--- config.mk ---
export PLATFORM = ihp-sg13g2
export DESIGN_NAME = mem_arbiter_flat
export DESIGN_NICKNAME = d
export VERILOG_FILES = /design/src/rtl/mem_arbiter_pkg.sv /design/src/rtl/mem_arbiter_if.sv /design/src/rtl/mem_arb_pick.sv /design/src/rtl/mem_arbiter.sv /design/src/flat_wrapper.sv
export SDC_FILE = /design/constraint.sdc
export NUM_CORES = 1
export LEC_CHECK = 0
export BUFFER_PORTS_ARGS = -buffer_cell sg13g2_buf_2
export CORE_MARGIN = 35
export CORE_UTILIZATION = 48
export DETAILED_ROUTE_END_ITERATION = 10
export GPL_ROUTABILITY_DRIVEN = 0
export HOLD_SLACK_MARGIN = 0.1
export PLACE_DENSITY = 0.82
export SETUP_SLACK_MARGIN = 0.1
export SKIP_CTS_REPAIR_TIMING = 1
export SYNTH_ARGS = -nofsm -noshare
export SYNTH_HDL_FRONTEND = slang
export SYNTH_SLANG_ARGS = --single-unit
--- constraint.sdc ---
create_clock -name clk -period 1.4 [get_ports clk]
set_input_delay 0.28 -clock clk [delete_from_list [all_inputs] [get_ports clk]]
set_output_delay 0.28 -clock clk [all_outputs]
set_load 0.02 [all_outputs]
--- src/rtl/mem_arbiter_pkg.sv ---
// Shared types and constants for the instruction/data memory arbiter.
package mem_arbiter_pkg;

  typedef enum logic [2:0] {
    ST_IDLE,
    ST_FETCH,
    ST_LOAD,
    ST_STORE,
    ST_DONE
  } arb_state_e;

  typedef enum logic [1:0] {
    GNT_NONE,
    GNT_FETCH,
    GNT_LOAD,
    GNT_STORE
  } grant_e;

  localparam logic [3:0]  SIZE_WORD = 4'd0;
  localparam logic [3:0]  SIZE_HALF = 4'd2;
  localparam logic [3:0]  SIZE_BYTE = 4'd3;

  localparam logic        TRUE  = 1'b1;
  localparam logic        FALSE = 1'b0;
  localparam logic [31:0] ZERO  = 32'h0;

endpackage

--- src/rtl/mem_arbiter_if.sv ---
// Fetch, load/store and memory-controller signals between the arbiter and its neighbours.
interface mem_arbiter_if;
  logic        if_req_i;
  logic [31:0] if_addr_i;
  logic        flush_i;
  logic [31:0] if_inst_o;
  logic [31:0] if_pc_o;
  logic        if_done_o;

  logic        ls_r_req_i;
  logic        ls_w_req_i;
  logic [31:0] ls_addr_i;
  logic [3:0]  ls_size_i;
  logic [31:0] ls_w_data_i;
  logic [31:0] ls_r_data_o;
  logic        ls_done_o;

  logic        mc_inst_req_o;
  logic [31:0] mc_inst_addr_o;
  logic        mc_r_req_o;
  logic        mc_w_req_o;
  logic [31:0] mc_addr_o;
  logic [3:0]  mc_ptr_o;
  logic [31:0] mc_w_data_o;
  logic [31:0] mc_inst_i;
  logic [31:0] mc_inst_pc_i;
  logic        mc_inst_done_i;
  logic [31:0] mc_r_data_i;
  logic        mc_done_i;

  modport master (
    input  if_req_i, if_addr_i, flush_i,
    input  ls_r_req_i, ls_w_req_i, ls_addr_i, ls_size_i, ls_w_data_i,
    input  mc_inst_i, mc_inst_pc_i, mc_inst_done_i, mc_r_data_i, mc_done_i,
    output if_inst_o, if_pc_o, if_done_o, ls_r_data_o, ls_done_o,
    output mc_inst_req_o, mc_inst_addr_o, mc_r_req_o, mc_w_req_o,
    output mc_addr_o, mc_ptr_o, mc_w_data_o
  );

  modport slave (
    output if_req_i, if_addr_i, flush_i,
    output ls_r_req_i, ls_w_req_i, ls_addr_i, ls_size_i, ls_w_data_i,
    output mc_inst_i, mc_inst_pc_i, mc_inst_done_i, mc_r_data_i, mc_done_i,
    input  if_inst_o, if_pc_o, if_done_o, ls_r_data_o, ls_done_o,
    input  mc_inst_req_o, mc_inst_addr_o, mc_r_req_o, mc_w_req_o,
    input  mc_addr_o, mc_ptr_o, mc_w_data_o
  );
endinterface

--- src/rtl/mem_arb_pick.sv ---
// Grant selection: store > load > fetch, with fetch forced once it has waited STARVE_LIM data grants.
module mem_arb_pick
  import mem_arbiter_pkg::*;
#(
  parameter logic [2:0] STARVE_LIM = 3'd4
) (
  input  logic [2:0] starve_cnt,
  input  logic       if_req,
  input  logic       flush,
  input  logic       ls_r_req,
  input  logic       ls_w_req,
  output grant_e     grant
);
  logic fetch_ok;

  always_comb begin
    fetch_ok = if_req && !flush;
    grant    = GNT_NONE;
    if (fetch_ok && starve_cnt == STARVE_LIM) grant = GNT_FETCH;
    else if (ls_w_req)                        grant = GNT_STORE;
    else if (ls_r_req)                        grant = GNT_LOAD;
    else if (fetch_ok)                        grant = GNT_FETCH;
  end
endmodule

--- src/rtl/mem_arbiter.sv ---
// Single-port memory arbiter: serialises instruction fetches and loads/stores onto one controller.
module mem_arbiter
  import mem_arbiter_pkg::*;
#(
  parameter int unsigned STARVE_MAX = 4
) (
  input logic           clk,
  input logic           rst,
  mem_arbiter_if.master bus
);
  localparam logic [2:0] STARVE_LIM = 3'(STARVE_MAX);

  arb_state_e state;
  grant_e     grant;
  logic       stale;
  logic [2:0] starve_cnt;

  mem_arb_pick #(.STARVE_LIM(STARVE_LIM)) u_pick (
    .starve_cnt (starve_cnt),
    .if_req     (bus.if_req_i),
    .flush      (bus.flush_i),
    .ls_r_req   (bus.ls_r_req_i),
    .ls_w_req   (bus.ls_w_req_i),
    .grant      (grant)
  );

  always_ff @(posedge clk or negedge rst) begin
    if (!rst) begin
      state              <= ST_IDLE;
      stale              <= FALSE;
      starve_cnt         <= '0;
      bus.if_done_o      <= FALSE;
      bus.ls_done_o      <= FALSE;
      bus.mc_inst_req_o  <= FALSE;
      bus.mc_r_req_o     <= FALSE;
      bus.mc_w_req_o     <= FALSE;
      bus.mc_inst_addr_o <= ZERO;
      bus.mc_addr_o      <= ZERO;
      bus.mc_w_data_o    <= ZERO;
      bus.mc_ptr_o       <= SIZE_WORD;
      bus.if_inst_o      <= ZERO;
      bus.if_pc_o        <= ZERO;
      bus.ls_r_data_o    <= ZERO;
    end else begin
      bus.if_done_o <= FALSE;
      bus.ls_done_o <= FALSE;
      unique case (state)
        ST_IDLE: begin
          if (!bus.if_req_i) starve_cnt <= '0;
          if (grant == GNT_LOAD || grant == GNT_STORE) begin
            bus.mc_addr_o   <= bus.ls_addr_i;
            bus.mc_ptr_o    <= bus.ls_size_i;
            bus.mc_w_data_o <= bus.ls_w_data_i;
            if (bus.if_req_i && starve_cnt != STARVE_LIM) starve_cnt <= starve_cnt + 3'd1;
          end
          unique case (grant)
            GNT_FETCH: begin
              state              <= ST_FETCH;
              bus.mc_inst_req_o  <= TRUE;
              bus.mc_inst_addr_o <= bus.if_addr_i;
              starve_cnt         <= '0;
            end
            GNT_STORE: begin
              state          <= ST_STORE;
              bus.mc_w_req_o <= TRUE;
            end
            GNT_LOAD: begin
              state          <= ST_LOAD;
              bus.mc_r_req_o <= TRUE;
            end
            default: ;
          endcase
        end
        // A flushed fetch is still in flight at the controller, so wait for its return and drop the result.
        ST_FETCH: begin
          if (bus.mc_inst_done_i) begin
            bus.mc_inst_req_o <= FALSE;
            state             <= ST_DONE;
            if (!(stale || bus.flush_i)) begin
              bus.if_inst_o <= bus.mc_inst_i;
              bus.if_pc_o   <= bus.mc_inst_pc_i;
              bus.if_done_o <= TRUE;
            end
          end else if (bus.flush_i) begin
            stale             <= TRUE;
            bus.mc_inst_req_o <= FALSE;
          end
        end
        ST_LOAD: begin
          if (bus.mc_done_i) begin
            bus.mc_r_req_o  <= FALSE;
            bus.ls_r_data_o <= bus.mc_r_data_i;
            bus.ls_done_o   <= TRUE;
            state           <= ST_DONE;
          end
        end
        ST_STORE: begin
          if (bus.mc_done_i) begin
            bus.mc_w_req_o <= FALSE;
            bus.ls_done_o  <= TRUE;
            state          <= ST_DONE;
          end
        end
        ST_DONE: begin
          stale <= FALSE;
          state <= ST_IDLE;
        end
        default: state <= ST_IDLE;
      endcase
    end
  end
endmodule

--- src/flat_wrapper.sv ---
// flat-port wrapper written by rule: the top's interface ports become plain ports
module mem_arbiter_flat import mem_arbiter_pkg::*;
#(
  parameter int unsigned STARVE_MAX = 4
)
  (clk, rst, bus_if_req_i, bus_if_addr_i, bus_flush_i, bus_ls_r_req_i, bus_ls_w_req_i, bus_ls_addr_i, bus_ls_size_i, bus_ls_w_data_i, bus_mc_inst_i, bus_mc_inst_pc_i, bus_mc_inst_done_i, bus_mc_r_data_i, bus_mc_done_i, bus_if_inst_o, bus_if_pc_o, bus_if_done_o, bus_ls_r_data_o, bus_ls_done_o, bus_mc_inst_req_o, bus_mc_inst_addr_o, bus_mc_r_req_o, bus_mc_w_req_o, bus_mc_addr_o, bus_mc_ptr_o, bus_mc_w_data_o);
  mem_arbiter_if bus_i ();
  input logic clk;
  input logic rst;
  input wire logic [$bits(bus_i.if_req_i)-1:0] bus_if_req_i;
  input wire logic [$bits(bus_i.if_addr_i)-1:0] bus_if_addr_i;
  input wire logic [$bits(bus_i.flush_i)-1:0] bus_flush_i;
  input wire logic [$bits(bus_i.ls_r_req_i)-1:0] bus_ls_r_req_i;
  input wire logic [$bits(bus_i.ls_w_req_i)-1:0] bus_ls_w_req_i;
  input wire logic [$bits(bus_i.ls_addr_i)-1:0] bus_ls_addr_i;
  input wire logic [$bits(bus_i.ls_size_i)-1:0] bus_ls_size_i;
  input wire logic [$bits(bus_i.ls_w_data_i)-1:0] bus_ls_w_data_i;
  input wire logic [$bits(bus_i.mc_inst_i)-1:0] bus_mc_inst_i;
  input wire logic [$bits(bus_i.mc_inst_pc_i)-1:0] bus_mc_inst_pc_i;
  input wire logic [$bits(bus_i.mc_inst_done_i)-1:0] bus_mc_inst_done_i;
  input wire logic [$bits(bus_i.mc_r_data_i)-1:0] bus_mc_r_data_i;
  input wire logic [$bits(bus_i.mc_done_i)-1:0] bus_mc_done_i;
  output wire logic [$bits(bus_i.if_inst_o)-1:0] bus_if_inst_o;
  output wire logic [$bits(bus_i.if_pc_o)-1:0] bus_if_pc_o;
  output wire logic [$bits(bus_i.if_done_o)-1:0] bus_if_done_o;
  output wire logic [$bits(bus_i.ls_r_data_o)-1:0] bus_ls_r_data_o;
  output wire logic [$bits(bus_i.ls_done_o)-1:0] bus_ls_done_o;
  output wire logic [$bits(bus_i.mc_inst_req_o)-1:0] bus_mc_inst_req_o;
  output wire logic [$bits(bus_i.mc_inst_addr_o)-1:0] bus_mc_inst_addr_o;
  output wire logic [$bits(bus_i.mc_r_req_o)-1:0] bus_mc_r_req_o;
  output wire logic [$bits(bus_i.mc_w_req_o)-1:0] bus_mc_w_req_o;
  output wire logic [$bits(bus_i.mc_addr_o)-1:0] bus_mc_addr_o;
  output wire logic [$bits(bus_i.mc_ptr_o)-1:0] bus_mc_ptr_o;
  output wire logic [$bits(bus_i.mc_w_data_o)-1:0] bus_mc_w_data_o;
  assign bus_i.if_req_i = bus_if_req_i;
  assign bus_i.if_addr_i = bus_if_addr_i;
  assign bus_i.flush_i = bus_flush_i;
  assign bus_i.ls_r_req_i = bus_ls_r_req_i;
  assign bus_i.ls_w_req_i = bus_ls_w_req_i;
  assign bus_i.ls_addr_i = bus_ls_addr_i;
  assign bus_i.ls_size_i = bus_ls_size_i;
  assign bus_i.ls_w_data_i = bus_ls_w_data_i;
  assign bus_i.mc_inst_i = bus_mc_inst_i;
  assign bus_i.mc_inst_pc_i = bus_mc_inst_pc_i;
  assign bus_i.mc_inst_done_i = bus_mc_inst_done_i;
  assign bus_i.mc_r_data_i = bus_mc_r_data_i;
  assign bus_i.mc_done_i = bus_mc_done_i;
  assign bus_if_inst_o = bus_i.if_inst_o;
  assign bus_if_pc_o = bus_i.if_pc_o;
  assign bus_if_done_o = bus_i.if_done_o;
  assign bus_ls_r_data_o = bus_i.ls_r_data_o;
  assign bus_ls_done_o = bus_i.ls_done_o;
  assign bus_mc_inst_req_o = bus_i.mc_inst_req_o;
  assign bus_mc_inst_addr_o = bus_i.mc_inst_addr_o;
  assign bus_mc_r_req_o = bus_i.mc_r_req_o;
  assign bus_mc_w_req_o = bus_i.mc_w_req_o;
  assign bus_mc_addr_o = bus_i.mc_addr_o;
  assign bus_mc_ptr_o = bus_i.mc_ptr_o;
  assign bus_mc_w_data_o = bus_i.mc_w_data_o;
  mem_arbiter #(.STARVE_MAX(STARVE_MAX)) u_core (.clk(clk), .rst(rst), .bus(bus_i));
endmodule
==> results of run 1 <==
## final cells by class
cell class	count	area, um2	share of cell area
inverters	6	32.66	0.001608
multi-input cells	255	4146	0.2042
clock buffers	33	1388	0.06836
flip-flops and latches	208	10190	0.5018
repair buffers	490	4549	0.2240
## flip-flops by register name, indices dropped and copies added, names as in the netlist, 3 cells and up
| name | flops |
|---|---|
| u_core.bus.if_pc_o | 32 |
| u_core.bus.mc_addr_o | 32 |
| u_core.bus.ls_r_data_o | 32 |
| u_core.bus.mc_inst_addr_o | 32 |
| u_core.bus.mc_ptr_o | 4 |
| u_core.bus.mc_w_data_o | 32 |
| u_core.starve_cnt | 3 |
| u_core.bus.if_inst_o | 32 |
| u_core.state | 3 |
## cell families after synthesis
group / Yosys count / synth area share
multiplexers: 197 / 0.2390
flip-flops: 208 / 0.6813
AND/OR/NAND/NOR: 41 / 0.02633
AO/OA/AOI/OAI: 17 / 0.01152
buffers and inverters: 35 / 0.04185
## critical path: cells and delay by family (launching register included)
| kind | cells | cell delay [ns] |
|---|---|---|
| AND/OR/NAND/NOR | 3 | 0.35 |
| multiplexers | 1 | 0.19 |
| buffers and inverters | 3 | 0.32 |
| flip-flops | 1 | 0.23 |
## synthesized netlist by cell type, types with 4 or more instances
cell type and count:
inv_1 6, dfrbpq_1 208, nand2b_1 4, o21ai_1 7
a21oi_1 5, nand3_1 6, buf_4 8, nor2_1 6
nor2b_1 4, buf_8 15, mux2_1 197
## power breakdown
group | switching, mW | total, mW | internal [mW]
Sequential | 0.893 | 12.6 | 11.7
Combinational | 3.63 | 7.08 | 3.45
Clock | 1.59 | 4.73 | 3.15
## layer usage
layer / GRT usage / vias to the layer above
Metal4: 0 / 0
Metal1: - / 2925
Metal3: 0.1518 / 52
Metal5: 0 / -
Metal2: 0.1944 / 2614
## final timing paths
path                            cells past startpoint                          to  slack [ns]                  start
worst max-delay path                                7  u_core.bus.mc_w_data_o[12]        0.19        u_core.state[1]
worst min-delay path                                2    u_core.bus.mc_addr_o[27]        0.17      bus_ls_addr_i[27]
worst max register to register                      7  u_core.bus.mc_w_data_o[12]        0.19        u_core.state[1]
worst min register to register                      2       u_core.bus.mc_w_req_o        0.29  u_core.bus.mc_w_req_o
max in group asynchronous                           4       u_core.bus.mc_r_req_o        0.66                    rst
min in group asynchronous                           2      u_core.bus.mc_ptr_o[2]        0.33                    rst
## through the flow
stage / power [mW] / hold slack, ns / cells / utilization
after floorplan: 16.74 / 0.2800 / 498 / -
after global placement: 19.59 / 0.2829 / 957 / 0.6296
after detailed placement: 19.75 / 0.2834 / 957 / 0.6296
after CTS: 24.55 / 0.1573 / 990 / 0.6759
after global routing: 25.34 / 0.1430 / 992 / 0.6776
final: 24.43 / 0.1714 / 992 / 0.6776
==> results.sh, run 1 <==
export IMPL_path_cells="nor3_2 > nand2_2 > nor2b_2 > buf_8 > buf_8 > buf_2 > mux2_1"
export IMPL_drv_fanout=0
export IMPL_routed_top_layer="Metal4"
export IMPL_via_count=5591
export IMPL_synth_ff_type="dfrbpq_1"
export IMPL_cp_common_cell="buf_8"
export IMPL_root_buffer="buf_8"
export IMPL_drt_iter0_drc=174
export IMPL_grt_util_all_layers=0.08572
export IMPL_clock_skew_ns=0.01219
export IMPL_post_place_ws_ns=0.02699
export IMPL_yosys_register_bits=208
export IMPL_clockBufferDepth=3
export IMPL_fp_row_count=45
export IMPL_ys_types=28
export IMPL_relSlewSlack=0.9106
export IMPL_worst_pin_slew_ns=0.2241
export IMPL_ios=405
export IMPL_grt_pass1_vias=6023
export IMPL_crit_type="reg2reg"
export IMPL_critPathRequiredTime_ns=1.57
export IMPL_ir_worst_vdd_mv=10.64
export IMPL_htreeDepth=2
export IMPL_hold_path_class="in2reg"
export IMPL_yosys_area_top_type="dfrbpq_1"
export IMPL_setup_viol=0
export IMPL_dieHeight_um=246.5
export IMPL_hold_viol=0
export IMPL_fin_setup_tns_ns=0
export IMPL_drc_errors=0
export IMPL_ys_warn_count=1
export IMPL_syn_to_final_growth_pct=35.76
export IMPL_fmax_mhz=826.4
export IMPL_fin_nets=1196
export IMPL_fin_crit_sh=0.8643
export IMPL_netlist_instances=498
export IMPL_coreArea_um2=29960
export IMPL_drive_gt1_frac=0.4879
export IMPL_initial_core_util=0.4991
export IMPL_grt_ovfl_total=0
export IMPL_cp_end_kind="flip-flop"
export IMPL_placed_cell_area_um2=18870
export IMPL_ys_top_cells_by_area="dfrbpq_1 (68%), mux2_1 (24%), buf_8 (2.4%)"
export IMPL_clock_sinks=208
export IMPL_yosysTopAreaCellShare=0.6813
export IMPL_cp_data_arrival_time_ns=1.38
export IMPL_grt_first_pass_wirelength_mm=55.92
export IMPL_diodes=0
export IMPL_rsz0062_at_grt="false"
export IMPL_drtPass1Iterations=4
export IMPL_post_route_cell_area_um2=20310
export IMPL_clkLatencyLatePin_ns=0.30
export IMPL_crit_slowest_cell="dfrbpq_1"
export IMPL_drv_cap=0
export IMPL_setup_slack_ns=0.1899
export IMPL_port_buffers=404
export IMPL_detail_route_antenna_nets=0
export IMPL_avgSynthCellArea_um2=30.03
export IMPL_dr_wl_metal3_mm=20.23
export IMPL_ys_seq_area_frac=0.6813
export IMPL_status="finished clean"
export IMPL_die_area_um2=60770
export IMPL_cp_start_kind="flip-flop"
export IMPL_wl_metal4_um=150
export IMPL_final_cell_mix="buf_2 (426), dfrbpq_1 (208), mux2_1 (197)"
export IMPL_wl_per_cell_um=41.78
export IMPL_cellPowerDensity_nw_per_um2=1203
export IMPL_cts_made_buffers=31
export IMPL_p_leak_nw=794.6
export IMPL_maxSlewViolCount=0
export IMPL_dp_hpwl_mm=35.86
export IMPL_wirelength_mm=41.45
export IMPL_synthesis_nets=702
export IMPL_cts_tree="built"
export IMPL_syn_area_um2=14960
export IMPL_grt_max_degree=9
export IMPL_cp_max_fo=8
export IMPL_wl_metal2_mm=21.07
export IMPL_grt_antenna_before_repair=0
export IMPL_layout_commonest_cell="buf_2"
export IMPL_well_tap_count=0
export IMPL_viasPerCell=5.636
export IMPL_path_clk_slew_ns=0.03
export IMPL_n_fill_cell=1273
export IMPL_final_min_clock_period_ns=1.210
export IMPL_die_w_um=246.5
export IMPL_critPathMaxStageDelay_ns=0.23
Power figures use the tool's default switching activity.
==> inputs of run 2 (changes only) <==
Settings changed: SYNTH_HIERARCHICAL from default to 1.
==> results.sh, run 2 <==
export IMPL_synth_ff_type="dfrbpq_1"
export IMPL_hold_viol=0
export IMPL_drv_fanout=0
export IMPL_grt_ovfl_total=0
export IMPL_fmax_mhz=834.5
export IMPL_dr_wl_metal3_mm=21.14
export IMPL_cp_top_family="simple AND/OR/NAND/NOR gates"
export IMPL_synth_compound_area_frac=0.009918
export IMPL_setup_viol=0
export IMPL_wl_metal4_um=201
export IMPL_clock_sinks=208
export IMPL_post_route_util=0.6599
export IMPL_via_count=5448
export IMPL_final_min_clock_period_ns=1.198
export IMPL_fin_setup_tns_ns=0
export IMPL_drv_cap=0
export IMPL_synth_common_cells="dfrbpq_1 (208), mux2_1 (193), buf_8 (18), inv_1 (10), o21ai_1 (8)"
export IMPL_root_buffer="buf_8"
export IMPL_p_leak_nw=849.1
export IMPL_avgSynthCellArea_um2=30.43
export IMPL_clkLatencyLatePin_ns=0.29
export IMPL_fin_nets=1191
export IMPL_fp_row_count=46
export IMPL_reg2reg_from="u_core/starve_cnt[1]"
export IMPL_cp_data_arrival_time_ns=1.37
export IMPL_synth_comb_area_leader="multiplexers"
export IMPL_netlist_instances=493
export IMPL_yosysMostFrequentCell="dfrbpq_1"
export IMPL_cellPowerDensity_nw_per_um2=1261
export IMPL_ir_worst_vdd_mv=12.39
export IMPL_rrSetupSlack_ns=0.20
export IMPL_cp_max_fo=8
export IMPL_rsz0062_at_grt="false"
export IMPL_cts_tree="built"
export IMPL_p_seq_frac=0.512
export IMPL_drc_errors=0
export IMPL_dieHeight_um=246.8
export IMPL_htreeDepth=2
export IMPL_yosys_area_top_type="dfrbpq_1"
export IMPL_dp_hpwl_mm=35.67
export IMPL_grt_util_all_layers=0.08523
export IMPL_crit_buf_inv=1
export IMPL_path_cells="nor2_1 > nand3_1 > and2_1 > nand2b_1 > or2_2 > buf_4 > mux2_1"
export IMPL_die_area_um2=60900
export IMPL_grt_antenna_before_repair=0
export IMPL_worst_pin_slew_ns=0.2838
export IMPL_swShare=0.2556
export IMPL_p_clk_frac=0.186
export IMPL_critPathMaxStageDelay_ns=0.21
export IMPL_drt_iter0_drc=223
export IMPL_power_frac_comb=0.302
export IMPL_port_buffers=404
export IMPL_status="finished clean"
export IMPL_clockBufferDepth=3
export IMPL_grt_max_degree=9
export IMPL_critPathRequiredTime_ns=1.58
export IMPL_path_clk_slew_ns=0.03
export IMPL_ys_seq_area_frac=0.6792
export IMPL_synthesis_nets=697
export IMPL_ys_warn_count=5
export IMPL_hp_start="bus_mc_done_i"
export IMPL_maxSlewViolCount=0
export IMPL_cp_start_kind="flip-flop"
export IMPL_min_to="u_core/state[1]"
export IMPL_initial_core_util=0.4884
export IMPL_fin_crit_sh=0.8559
export IMPL_cts_made_buffers=31
export IMPL_internal_power_mw=19.03
export IMPL_synthMuxAreaShare=0.2374
export IMPL_final_cell_mix="buf_2 (422), dfrbpq_1 (208), mux2_1 (193)"
export IMPL_synth_xor_area_frac=0
export IMPL_r2r_cells=7
export IMPL_coreArea_um2=30710
export IMPL_die_w_um=246.8
export IMPL_syn_area_um2=15000
export IMPL_grt_pass1_vias=6158
export IMPL_drive_gt1_frac=0.4924
export IMPL_layout_commonest_cell="buf_2"
export IMPL_hold_ws_ns=0.1549
export IMPL_crit_slowest_cell="or2_2"
export IMPL_drtPass1Iterations=4
export IMPL_hold_depth=2
export IMPL_clock_skew_ns=0.004804
export IMPL_ys_types=27
export IMPL_well_tap_count=0
export IMPL_syn_to_final_growth_pct=35.10
export IMPL_detail_route_antenna_nets=0
export IMPL_cp_end_kind="flip-flop"
export IMPL_grt_first_pass_wirelength_mm=55.80
export IMPL_switchingPower_mw=6.534
export IMPL_hold_path_class="in2reg"
export IMPL_r2r_end="u_core/bus.mc_inst_addr_o[22]"
export IMPL_ios=405
export IMPL_synthSimpleGateAreaFrac=0.02238
export IMPL_viasPerCell=5.520
export IMPL_wirelength_mm=41.08
export IMPL_yosysTopAreaCellShare=0.6792
export IMPL_yosys_register_bits=208
export IMPL_wl_per_cell_um=41.62
export IMPL_relSlewSlack=0.8868
export IMPL_ys_top_cells_by_area="dfrbpq_1 (68%), mux2_1 (23%), buf_8 (2.8%)"
export IMPL_crit_type="reg2reg"
export IMPL_diodes=0
export IMPL_wl_metal2_mm=19.74
## run 2: logic make-up (layout without fill, tap and decap cells)
family	after synthesis	count (layout)
muxes	196	196
buffers and inverters	38	532
DFF	208	208
and+or+nand+nor	35	35
AOI/OAI and AO/OA	16	16
## run 2: cell type report
cell class	count	area, um2
Clock buffer	33	1388
Fill cell	1333	10450
Inverter	10	54.43
Multi-Input combinational cell	247	4052
Sequential cell	208	10190
Timing Repair Buffer	489	4583
## run 2: stage by stage
stage	setup slack, ns	cells	cell area [um2]	total power [mW]
final	0.2017	987	20270	25.57
after global routing	0.1246	987	20270	26.53
after CTS	0.1483	987	20260	25.72
after detailed placement	-0.004135	954	18870	20.94
after global placement	0.03262	954	18870	20.79
after floorplan	0.1688	493	15000	17.53
## run 2: worst max-delay path by stage
stage                               from                             to  slack (ns)  cells past startpoint
floorplan                   bus_if_req_i  u_core/bus.mc_inst_addr_o[10]        0.17                      8
global placement            bus_if_req_i  u_core/bus.mc_inst_addr_o[28]        0.03                      8
detailed placement          bus_if_req_i        u_core/bus.mc_addr_o[1]      -0.004                      8
CTS                 u_core/starve_cnt[1]        u_core/bus.mc_addr_o[1]        0.15                      7
global route        u_core/starve_cnt[1]   u_core/bus.mc_inst_addr_o[8]        0.12                      7
finish              u_core/starve_cnt[1]  u_core/bus.mc_inst_addr_o[22]        0.20                      7
## run 2: power by group through the flow
stage	sequential (mW)	combinational [mW]	clock, mW
final	13.1	7.73	4.75
after global routing	13.3	8.21	4.99
after CTS	13.1	7.80	4.80
after detailed placement	13.1	7.80	0
after global placement	13.1	7.68	0
after floorplan	14.5	3.02	0
## run 2: worst reg2reg max path: cells and delay by family, from the launching register on
family                 cells  stage delay [ns]
flip-flops                 1             0.20
buffers and inverters      1             0.14
AND/OR/NAND/NOR            5             0.61
multiplexers               1             0.14
## run 2: layer usage
| layer | part of all wire | global-route usage |
|---|---|---|
| Metal3 | 0.51 | 0.1591 |
| Metal2 | 0.48 | 0.1835 |
| Metal5 | 0 | 0 |
| Metal4 | 0.0049 | 0 |
==> inputs of run 3 (changes only) <==
Settings changed: CORE_ASPECT_RATIO from default to 0.8.
==> results.sh, run 3 (synthesis gave the netlist of run 2 again) <==
export IMPL_viasPerCell=5.730
export IMPL_crit_type="reg2reg"
export IMPL_switchingPower_mw=6.575
export IMPL_worst_pin_slew_ns=0.3136
export IMPL_crit_slowest_cell="dfrbpq_1"
export IMPL_crit_buf_inv=2
export IMPL_cp_start_kind="flip-flop"
export IMPL_dr_wl_metal3_mm=21.29
export IMPL_fin_crit_sh=0.8661
export IMPL_coreArea_um2=30570
export IMPL_path_clk_slew_ns=0.03
export IMPL_grt_ovfl_total=0
export IMPL_grt_antenna_before_repair=0
export IMPL_p_seq_frac=0.511
export IMPL_cp_data_arrival_time_ns=1.38
export IMPL_critPathMaxStageDelay_ns=0.20
export IMPL_htreeDepth=2
export IMPL_relSlewSlack=0.8749
export IMPL_layout_commonest_cell="buf_2"
export IMPL_hp_start="bus_mc_done_i"
export IMPL_critPathRequiredTime_ns=1.56
export IMPL_drtPass1Iterations=4
export IMPL_grtUsagemetal4=0.0006313
export IMPL_dieHeight_um=228.1
export IMPL_drt_iter0_drc=191
export IMPL_cts_made_buffers=31
export IMPL_p_leak_nw=833.1
export IMPL_drive_gt1_frac=0.4869
export IMPL_cellPowerDensity_nw_per_um2=1262
export IMPL_dp_cells=957
export IMPL_grt_util_all_layers=0.08421
export IMPL_drc_errors=0
export IMPL_root_buffer="buf_8"
export IMPL_die_area_um2=61060
export IMPL_wirelength_mm=41.30
export IMPL_diodes=0
export IMPL_cts_tree="built"
export IMPL_status="finished clean"
export IMPL_critPathLaunch="u_core/starve_cnt[1]"
export IMPL_port_buffers=404
export IMPL_grt_max_degree=9
export IMPL_via_count=5673
export IMPL_syn_to_final_growth_pct=35.27
export IMPL_wl_metal4_um=450
export IMPL_clock_sinks=208
export IMPL_well_tap_count=0
export IMPL_drv_fanout=0
export IMPL_fin_total_pwr_mw=25.61
export IMPL_maxSlewViolCount=0
export IMPL_clkLatencyLatePin_ns=0.29
export IMPL_wl_per_cell_um=41.72
export IMPL_p_clk_frac=0.185
export IMPL_hold_path_class="in2reg"
export IMPL_drv_cap=0
export IMPL_top_usage_layer="Metal2"
export IMPL_path_cells="nor2_1 > nand3_1 > and2_1 > nand2b_1 > or2_1 > buf_4 > buf_2 > mux2_1"
export IMPL_fp_row_count=41
export IMPL_ir_worst_vdd_mv=14.19
export IMPL_power_frac_comb=0.304
export IMPL_grt_first_pass_wirelength_mm=55.65
export IMPL_fin_setup_tns_ns=0
export IMPL_cp_max_fo=8
export IMPL_rsz0062_at_grt="false"
export IMPL_setup_viol=0
export IMPL_final_cell_mix="buf_2 (421), dfrbpq_1 (208), mux2_1 (193)"
export IMPL_ios=405
export IMPL_reg2reg_from="u_core/starve_cnt[1]"
export IMPL_clock_skew_ns=0.01057
export IMPL_hold_viol=0
export IMPL_detail_route_antenna_nets=0
export IMPL_wl_metal2_mm=19.56
export IMPL_clockBufferDepth=3
export IMPL_instances_no_fill=990
export IMPL_use_metal2=0.1780
export IMPL_initial_core_util=0.4907
export IMPL_final_min_clock_period_ns=1.213
export IMPL_fin_nets=1194
export IMPL_grt_metal3_usage=0.1595
export IMPL_fmax_mhz=824.7
export IMPL_cp_end_kind="flip-flop"
export IMPL_swShare=0.2567
export IMPL_cp_top_family="simple AND/OR/NAND/NOR gates"
export IMPL_die_w_um=267.7
export IMPL_dp_hpwl_mm=35.81
export IMPL_internal_power_mw=19.04
export IMPL_grt_pass1_vias=6263
## run 3: final timing paths
check	endpoint	slack, ns	depth (start not counted)
max in group asynchronous	u_core/bus.if_inst_o[2]	0.68	4
hold / removal	u_core/state[1]	0.16	2
min in group asynchronous	u_core/bus.mc_ptr_o[0]	0.33	2
hold reg to reg	u_core/bus.mc_w_req_o	0.29	2
setup / recovery	u_core/bus.mc_inst_addr_o[10]	0.19	8
setup reg to reg	u_core/bus.mc_inst_addr_o[10]	0.19	8
## run 3: metal layers
layer   vias to the layer above  share of wire
Metal2                     2703           0.47
Metal3                       61           0.52
Metal1                     2909              -
Metal5                        -              0
Metal4                        0          0.011
## run 3: stage by stage
stage / hold slack, ns / utilization / worst slack (ns) / cell area, um2
finish: 0.1623 / 0.6637 / 0.1875 / 20290
global route: 0.1355 / 0.6637 / 0.1152 / 20290
CTS: 0.1479 / 0.6637 / 0.1952 / 20290
detailed placement: 0.2887 / 0.6183 / 0.005513 / 18900
global placement: 0.2877 / 0.6183 / 0.04327 / 18900
floorplan: 0.2800 / - / 0.1688 / 15000
## run 3: power groups by stage
stage	clock network, mW	registers, mW	logic (mW)
4_1_cts	4.80	13.1	7.84
5_1_grt	4.99	13.3	8.22
3_5_place_dp	0	13.1	7.82
6_report	4.75	13.1	7.79
3_3_place_gp	0	13.1	7.70
2_1_floorplan	0	14.5	3.02
## run 3: worst reg2reg max path: cells and delay by family (launching register included)
kind | cells | stage delay, ns
simple gates | 5 | 0.52
flops | 1 | 0.20
mux | 1 | 0.15
buf+inv | 2 | 0.23
## run 3: cell type report
| cell class | instances | area [um2] |
|---|---|---|
| fillers | 1324 | 10280 |
| flip-flops and latches | 208 | 10190 |
| repair buffers | 492 | 4614 |
| multi-input cells | 247 | 4046 |
| clock buffers | 33 | 1388 |
| inverters | 10 | 54.43 |
